### src/rtl/fetch_decode_buf_if.sv
// -----------------------------------------------------------------------------
// fetch_decode_buf_if
// Handshake/bus bundle between fetch, the fetch-to-decode buffer and decode.
//   Fetch side  : instrF, incPCF, instrValidF, branchInstF, errF -> buffer
//                 readyF                                         <- buffer
//   Decode side : stallD, flush                                  -> buffer
//                 instrD, incPCD, validD, branchInstD, errD      <- buffer
//   Status      : count (occupancy, $clog2(DEPTH)+1 bits)        <- buffer
// Modports: master = fetch/decode environment, slave = the buffer.
// -----------------------------------------------------------------------------
interface fetch_decode_buf_if #(
    parameter int unsigned DEPTH = 2
);
    localparam int unsigned CNT_W = $clog2(DEPTH) + 1;

    logic [15:0]      instrF;
    logic [15:0]      incPCF;
    logic             instrValidF;
    logic             branchInstF;
    logic             errF;
    logic             readyF;
    logic             stallD;
    logic             flush;
    logic [15:0]      instrD;
    logic [15:0]      incPCD;
    logic             validD;
    logic             branchInstD;
    logic             errD;
    logic [CNT_W-1:0] count;

    modport master (
        output instrF, incPCF, instrValidF, branchInstF, errF, stallD, flush,
        input  readyF, instrD, incPCD, validD, branchInstD, errD, count
    );

    modport slave (
        input  instrF, incPCF, instrValidF, branchInstF, errF, stallD, flush,
        output readyF, instrD, incPCD, validD, branchInstD, errD, count
    );
endinterface

### src/rtl/fetch_decode_buf.sv
// -----------------------------------------------------------------------------
// fetch_decode_buf
// Small FIFO between fetch and decode. Each entry carries instruction, PC+2,
// branch flag and fetch error; fields of one word always travel together.
// readyF comes from the registered occupancy only, so decode stalls never
// reach fetch combinationally. flush empties the buffer (wrong-path squash).
// When empty, decode sees NOP_INSTR with validD=0 and all other fields zero.
//
// Ports:
//   clk  - rising-edge clock
//   rst  - asynchronous active-low reset
//   bus  - fetch_decode_buf_if.slave (fetch, decode and status signals)
//
// Parameters:
//   DEPTH     - number of entries (power of 2, >= 2)
//   NOP_INSTR - instruction presented when no valid word is at the head
//
// Build option:
//   FDBUF_BYPASS_EN - when defined, an incoming word offered to an empty
//   buffer (and no flush) is shown to decode in the same cycle; if decode
//   takes it, it is never written, otherwise it is stored as usual.
// -----------------------------------------------------------------------------
module fetch_decode_buf #(
    parameter int unsigned DEPTH     = 2,
    parameter logic [15:0] NOP_INSTR = 16'h0800
) (
    input logic              clk,
    input logic              rst,
    fetch_decode_buf_if.slave bus
);
    localparam int unsigned PTR_W = $clog2(DEPTH);
    localparam int unsigned CNT_W = $clog2(DEPTH) + 1;

    typedef struct packed {
        logic [15:0] instr;
        logic [15:0] pc;
        logic        br;
        logic        err;
    } entry_t;

    entry_t           mem_q [DEPTH];
    logic [PTR_W-1:0] wr_ptr_q, wr_ptr_d;
    logic [PTR_W-1:0] rd_ptr_q, rd_ptr_d;
    logic [CNT_W-1:0] count_q,  count_d;

    entry_t in_word;
    entry_t head;
    entry_t out_word;
    logic   not_empty;
    logic   ready;
    logic   valid_out;
    logic   bypass;
    logic   push;
    logic   pop;
    logic   wr_en;
    logic   rd_adv;

    assign in_word = '{instr: bus.instrF, pc: bus.incPCF,
                       br: bus.branchInstF, err: bus.errF};

    always_comb begin
        head      = mem_q[rd_ptr_q];
        not_empty = (count_q != '0);
        ready     = (count_q != CNT_W'(DEPTH));

`ifdef FDBUF_BYPASS_EN
        bypass = ~not_empty & bus.instrValidF & ~bus.flush;
`else
        bypass = 1'b0;
`endif

        out_word  = '{instr: NOP_INSTR, pc: '0, br: 1'b0, err: 1'b0};
        valid_out = 1'b0;
        if (bypass) begin
            out_word  = in_word;
            valid_out = 1'b1;
        end else if (not_empty) begin
            out_word  = head;
            valid_out = 1'b1;
        end

        push = bus.instrValidF & ready & ~bus.flush;
        pop  = valid_out & ~bus.stallD & ~bus.flush;

        // A bypassed word consumed by decode is never stored; a stalled one is.
        wr_en  = push & ~(bypass & ~bus.stallD);
        rd_adv = pop & not_empty;

        wr_ptr_d = wr_ptr_q;
        rd_ptr_d = rd_ptr_q;
        count_d  = count_q;
        if (bus.flush) begin
            wr_ptr_d = '0;
            rd_ptr_d = '0;
            count_d  = '0;
        end else begin
            if (wr_en)  wr_ptr_d = wr_ptr_q + PTR_W'(1);
            if (rd_adv) rd_ptr_d = rd_ptr_q + PTR_W'(1);
            case ({wr_en, rd_adv})
                2'b10:   count_d = count_q + CNT_W'(1);
                2'b01:   count_d = count_q - CNT_W'(1);
                default: count_d = count_q;
            endcase
        end
    end

    always_ff @(posedge clk or negedge rst) begin
        if (!rst) begin
            wr_ptr_q <= '0;
            rd_ptr_q <= '0;
            count_q  <= '0;
        end else begin
            wr_ptr_q <= wr_ptr_d;
            rd_ptr_q <= rd_ptr_d;
            count_q  <= count_d;
        end
    end

    // Storage is not reset; the write is held off while reset is asserted.
    always_ff @(posedge clk) begin
        if (rst && wr_en) begin
            mem_q[wr_ptr_q] <= in_word;
        end
    end

    assign bus.readyF      = ready;
    assign bus.instrD      = out_word.instr;
    assign bus.incPCD      = out_word.pc;
    assign bus.branchInstD = out_word.br;
    assign bus.errD        = out_word.err;
    assign bus.validD      = valid_out;
    assign bus.count       = count_q;
endmodule

### src/flat_wrapper.sv
// flat-port wrapper written by rule: the top's interface ports become plain ports
module fetch_decode_buf_flat 
#(
    parameter int unsigned DEPTH     = 2,
    parameter logic [15:0] NOP_INSTR = 16'h0800
)
  (clk, rst, bus_instrF, bus_incPCF, bus_instrValidF, bus_branchInstF, bus_errF, bus_stallD, bus_flush, bus_readyF, bus_instrD, bus_incPCD, bus_validD, bus_branchInstD, bus_errD, bus_count);
  fetch_decode_buf_if #(.DEPTH(DEPTH)) bus_i ();
  input logic clk;
  input logic rst;
  input wire logic [$bits(bus_i.instrF)-1:0] bus_instrF;
  input wire logic [$bits(bus_i.incPCF)-1:0] bus_incPCF;
  input wire logic [$bits(bus_i.instrValidF)-1:0] bus_instrValidF;
  input wire logic [$bits(bus_i.branchInstF)-1:0] bus_branchInstF;
  input wire logic [$bits(bus_i.errF)-1:0] bus_errF;
  input wire logic [$bits(bus_i.stallD)-1:0] bus_stallD;
  input wire logic [$bits(bus_i.flush)-1:0] bus_flush;
  output wire logic [$bits(bus_i.readyF)-1:0] bus_readyF;
  output wire logic [$bits(bus_i.instrD)-1:0] bus_instrD;
  output wire logic [$bits(bus_i.incPCD)-1:0] bus_incPCD;
  output wire logic [$bits(bus_i.validD)-1:0] bus_validD;
  output wire logic [$bits(bus_i.branchInstD)-1:0] bus_branchInstD;
  output wire logic [$bits(bus_i.errD)-1:0] bus_errD;
  output wire logic [$bits(bus_i.count)-1:0] bus_count;
  assign bus_i.instrF = bus_instrF;
  assign bus_i.incPCF = bus_incPCF;
  assign bus_i.instrValidF = bus_instrValidF;
  assign bus_i.branchInstF = bus_branchInstF;
  assign bus_i.errF = bus_errF;
  assign bus_i.stallD = bus_stallD;
  assign bus_i.flush = bus_flush;
  assign bus_readyF = bus_i.readyF;
  assign bus_instrD = bus_i.instrD;
  assign bus_incPCD = bus_i.incPCD;
  assign bus_validD = bus_i.validD;
  assign bus_branchInstD = bus_i.branchInstD;
  assign bus_errD = bus_i.errD;
  assign bus_count = bus_i.count;
  fetch_decode_buf #(.DEPTH(DEPTH), .NOP_INSTR(NOP_INSTR)) u_core (.clk(clk), .rst(rst), .bus(bus_i));
endmodule
### config.mk
export PLATFORM = asap7
export DESIGN_NAME = fetch_decode_buf_flat
export DESIGN_NICKNAME = d
export VERILOG_FILES = /design/src/rtl/fetch_decode_buf_if.sv /design/src/rtl/fetch_decode_buf.sv /design/src/flat_wrapper.sv
export SDC_FILE = /design/constraint.sdc
export NUM_CORES = 1
export LEC_CHECK = 0
export BUFFER_PORTS_ARGS = -buffer_cell BUFx2_ASAP7_75t_R
export CAP_MARGIN = 20
export CORE_AREA = 1 1 14.7 11.5
export CORNER = TC
export CTS_CLUSTER_SIZE = 24
export DETAILED_ROUTE_END_ITERATION = 10
export DIE_AREA = 0 0 15.7 12.5
export PLACE_DENSITY = 0.57
export SLEW_MARGIN = 20
export SYNTH_ARGS = -nofsm -noshare
export SYNTH_HDL_FRONTEND = slang
export SYNTH_SLANG_ARGS = --single-unit
### constraint.sdc
# times in ps, capacitances in fF
create_clock -name clk -period 322 [get_ports clk]
set_input_delay 64.4 -clock clk [delete_from_list [all_inputs] [get_ports clk]]
set_output_delay 64.4 -clock clk [all_outputs]
set_load 1 [all_outputs]
Yosys cells after proc, flatten, opt, wreduce, memory -nomap -nowiden

Memories as Yosys holds them, arrays and structs flattened.
Cells that the tools add are included.

Register bits: 4
Bits in latches: 0
Bits in writable memories: 68
Memory bits (read-only): 0
Input port bits: 39
Output and inout bits: 38
Logic and storage cells: 33
Memories: 1

Memories:

| name         | depth | width | rd ports | clocked after Yosys merged registers in | write ports | RTL line               | RTL |
|---|---|---|---|---|---|---|---|
| u_core.mem_q | 2     | 34    | 1        | 0                                       | 1           | fetch_decode_buf.sv:41 | `entry_t mem_q [DEPTH];` |

$add $sub $neg: 4
Multipliers: 0
Divide/modulo/power cells: 0
$lt $le $gt $ge: 0
Eq/ne operators: 3
Shifts and indexed selects: 0
Muxes and demuxes: 10
Bitwise gates (word level): 7
Reduce and logical (&&, ||, !) cells: 5

Operators by type and width:

| kind                                                                   | number |
|---|---|
| 34-bit two-way mux                                                     | 1 |
| 1-bit two-way mux                                                      | 7 |
| 2-bit nonzero test                                                     | 3 |
| 1-bit bitwise AND                                                      | 5 |
| 2-bit case mux with 2 select lines                                     | 1 |
| 3-bit nonzero test                                                     | 1 |
| 1-bit adder (second input constant)                                    | 2 |
| 2-bit by 1-bit adder with 2-bit output (second input constant)         | 1 |
| 2-bit by 1-bit equality test with 1-bit output (second input constant) | 1 |
| 2-bit equality test (second input constant)                            | 1 |
| 2-bit two-way mux                                                      | 1 |
| 2-bit inequality test (second input constant)                          | 1 |
| 1-bit NOT                                                              | 2 |
| 2-bit by 1-bit subtractor with 2-bit output (second input constant)    | 1 |
| 1-bit logical AND                                                      | 1 |

Logic depth before layout (Yosys ltp)

Word-level depth: 8
Depth in mapped cells: 6

Least setup slack after synthesis

OpenSTA, ideal clock, no wires.

Kind: register to output
Start: reg u_core.count_q[1] (netlist: u_core.bus.count[1])
End: out bus_incPCD[10]
Arrival: 200.6 ps
Required time: 257.6 ps
Setup slack: 57.0 ps
Stages on the path, launching flop included: 4
Path buffers: 1
Cell sequence: DFFASRHQNx1 NAND2x1 BUFx2 OA211x2

Cells in the longest elaborated chain, start to end: 2

Ends and longest elaborated chain:

| element                  | RTL line                | RTL |
|---|---|---|
| start: declaration       | fetch_decode_buf.sv:44  | `logic [CNT_W-1:0] count_q, count_d;` |
| start signal: assignment | fetch_decode_buf.sv:115 | `count_q <= count_d;` |
| 2-bit nonzero test       | fetch_decode_buf.sv:63  | `not_empty = (count_q != '0);` |
| 34-bit two-way mux       | fetch_decode_buf.sv:77  | `end else if (not_empty) begin` |
| end: declaration         | flat_wrapper.sv:20      | `output wire logic [$bits(bus_i.incPCD)-1:0] bus_incPCD;` |

No other way between the ends.

Worst setup path after layout

Start: reg u_core.rd_ptr_q
End: out bus_incPCD[13]

Cells in the longest elaborated chain, start to end: 2

Ends and longest elaborated chain:

| element                  | RTL line                | RTL |
|---|---|---|
| start: declaration       | fetch_decode_buf.sv:43  | `logic [PTR_W-1:0] rd_ptr_q, rd_ptr_d;` |
| start signal: assignment | fetch_decode_buf.sv:114 | `rd_ptr_q <= rd_ptr_d;` |
| memory 2 x 34 bit        | -                       |  |
| 34-bit two-way mux       | fetch_decode_buf.sv:77  |  |

No other way between the ends.

==> summary.md <==
| Metric | Value |
|---|---|
| Hold Vio Cnt, Final | `0` |
| Worst EP required | `258 ps` |
| Slew Viols, Final | `0` |
| Grt M2 use | `0.151` |
| Crit-path max FO | `34` |
| Nets@finish | `~480` |
| Unique masters post-synth | `25` |
| R2R cell count | `5` |
| Die Width | `approximately 16 um` |
| Port bufs | `76` |
| DIE HEIGHT | `around 13 um` |
| Overall Power | `~0.79 mW` |
| CTS H-tree depth | `3` |
| Share of cells above drive strength 1 | `0.471` |
| Detailed-route via count | `3506` |
| Clock Sinks | `72` |
| Hold Crit Class | `in -> async` |
| Vias in the first global route | `3265` |
| R2r startpoint | `u_core.bus.count[1]$_DFFE_PN0P_` |
| DRT iter0 DRCs | `around 110` |
| First drt pass iteration count | `3` |
| Peak VDD IR | `~3.6 mV` |
| Setup Viol. Count Final | `12` |
| Static Leakage | `~50 nW` |
| Setup ws final | `-3.55 ps` |
| Dpl cells | `~510` |
| Routability cong. | `around 0.53` |
| Slew @ Worst Pin | `132 ps` |
| Grt M4 use | `0.0399` |
| Fmax | `3070 MHz` |
| Most common cell after layout, fill and taps aside | `BUFx2` |
| Worst path arrival time | `~260 ps` |
| Die ar. | `roughly 200 um2` |
| Flop-to-flop setup slack | `53 ps` |
| Failing checks | `negative setup slack` |
| Core area | `between 100 and 150 um2` |
| Min cycle time layout | `326 ps` |
| Crit. End Element | `output port` |
| Clk slew on worst S/H paths | `approximately 22 ps` |
| DRT antenna net count | `0` |
| M3 usage | `0.109` |
| DRC viols | `0` |
| Avg Vias per Cell | `~6.7` |
| Area Growth Syn to Fin | `17.1%` |
| Period utilisation layout | `1.01` |
| Count of non-filler cells in the finished layout | `around 520` |
| CTS tree | `done` |
| GRT Resource Usage Total | `0.0642` |
| HPWL after DPL | `between 600 and 700 um` |
| Largest net degree at the start of global routing | `39` |
| GRT busiest layer | `M2` |
| Setup CP Type | `reg -> out` |
| DRT Wirelength | `about 1000 um` |
| RSZ-0062 raised after global routing | `true` |
| First-pass GRT wire length | `1580 um` |
| Final core utilization | `0.401` |
| # rows | `38` |
| Commonest cells after routing, fill and taps aside | `BUFx2, NAND2x1, DFFHQNx1` |
| Outcome | `complete, but fails checks` |
| Max_slew headroom | `0.586` |
| CP Launch Type | `flip-flop` |
| Io pins | `77` |
| N_diodes | `0` |
| Post-synth ARST share | `0.0556` |
| Fillers | `703` |
| Syn. warnings | `1` |
| Total gr overflow | `0` |
| CTS Buffer Depth | `2` |
| DR WL/cell | `about 1.9 um` |
| Seq/Total Area, Yosys | `0.444` |
| Worst R2R End | `u_core.mem_q[0][16]$_DFFE_PP_` |
| Worst clock skew | `2.74 ps` |
| Main synth FF type | `DFFHQNx1` |
| Post-synthesis area per instance | `0.130 um2` |
| Max-cap violations | `0` |
| Multi-input gate area | `22.4 um2` |
| Seq cells post-synth | `between 70 and 80` |
| Pwr/cell area | `between 10000 and 15000 mW/mm2` |
| Synth Instances | `370` |
| Root Driver | `BUFx4` |
| Initial core utilization | `0.343` |
| Synthesized area | `between 40 and 50 um2` |
| Clk Latency, worst-skew pair | `between 60 and 70 ps` |
| Number of CTS-inserted buffers | `9` |
| Sequential cell area | `between 20 and 25 um2` |
cells by family (layout without fill, tap and decap cells):
group                     Yosys count  in the layout  synth area share
buffers and inverters              68            141            0.0880
and+or+nand+nor                   117            117             0.215
other                               1              4          0.000910
DFF                                72             72             0.444
xor gates and xnor gates            1              1           0.00334
AOI/OAI and AO/OA                 111            111             0.249
where the power goes:
part / total, mW / switching, mW / internal, mW
registers: 0.422 / 0.0425 / 0.379
clock network: 0.148 / 0.0848 / 0.0632
logic: 0.223 / 0.0916 / 0.132
total: 0.793 / 0.219 / 0.574
registers in the layout, indices dropped and copies added, names as in the netlist:
name,count
u_core.rd_ptr_q,1
u_core.wr_ptr_q,1
u_core.bus.count,2
u_core.mem_q,68
layout make-up:
cell class / instances / area share
timing repair buffer: 88 / 0.125
multi-input combinational: 229 / 0.398
tap: 76 / 0.0394
inverter: 40 / 0.0326
clock inverter: 1 / 0.00130
sequential: 72 / 0.379
clock buffer: 12 / 0.0210
tie: 4 / 0.00311
synthesized netlist by cell type, types with 2 or more instances:
cell	instances	share of area
BUFx6f	3	0.0091
OA211x2	34	0.083
AND3x1	35	0.064
AND2x2	3	0.0055
AO21x1	8	0.015
AOI21x1	2	0.0049
BUFx2	17	0.026
AO21x2	30	0.064
OA21x2	35	0.074
DFFHQNx1	68	0.41
NAND2x1	72	0.13
DFFASRHQNx1	4	0.032
OR3x1	3	0.0055
BUFx3	7	0.013
INVx1	39	0.036
routing by layer:
| metal | up-vias | wire [um] |
|---|---|---|
| M7 | - | 0 |
| M6 | 0 | 0 |
| M5 | 0 | 38 |
| M4 | 42 | 107 |
| M3 | 198 | 403 |
| M2 | 1896 | 451 |
| M1 | 1370 | - |
critical path, cell delays in order, from the launching register on:
cell and delay [ps]:
DFFASRHQNx1 67, INVx2 20, BUFx16f 32, NAND2x1 13, OA211x2 37, BUFx2 21
what timing repair did:
item | CTS | global route
gates cloned | 1 | 0
resized for setup | 5 | 1
setup endpoints to repair | 34 | 34
setup buffers | 1 | 0
hold buffers | 1 | 0
hold endpoints to repair | 4 | 0
how the worst max path moves through the flow:
stage	depth (start not counted)	from	to
floorplan	3	u_core.bus.count[1]$_DFFE_PN0P_	bus_incPCD[10]
global placement	5	u_core.rd_ptr_q$_DFFE_PN0P_	bus_incPCD[11]
detailed placement	5	u_core.rd_ptr_q$_DFFE_PN0P_	bus_incPCD[13]
CTS	5	u_core.rd_ptr_q$_DFFE_PN0P_	bus_errD
global route	5	u_core.rd_ptr_q$_DFFE_PN0P_	bus_errD
finish	5	u_core.rd_ptr_q$_DFFE_PN0P_	bus_incPCD[13]
through the flow:
| stage | setup TNS (ps) | setup WS, ps | hold WS (ps) | instance area [um2] |
|---|---|---|---|---|
| finish | -28.4 | -3.55 | 7.22 | 56.3 |
| global route | -346 | -14.0 | 3.52 | 56.3 |
| CTS | -41.6 | -3.75 | 5.68 | 56.3 |
| detailed placement | 0 | 44.6 | 61.7 | 54.5 |
| global placement | 0 | 45.7 | 60.9 | 54.5 |
| floorplan | 0 | 57.0 | 43.2 | 48.2 |
Power figures use the tool's default switching activity.
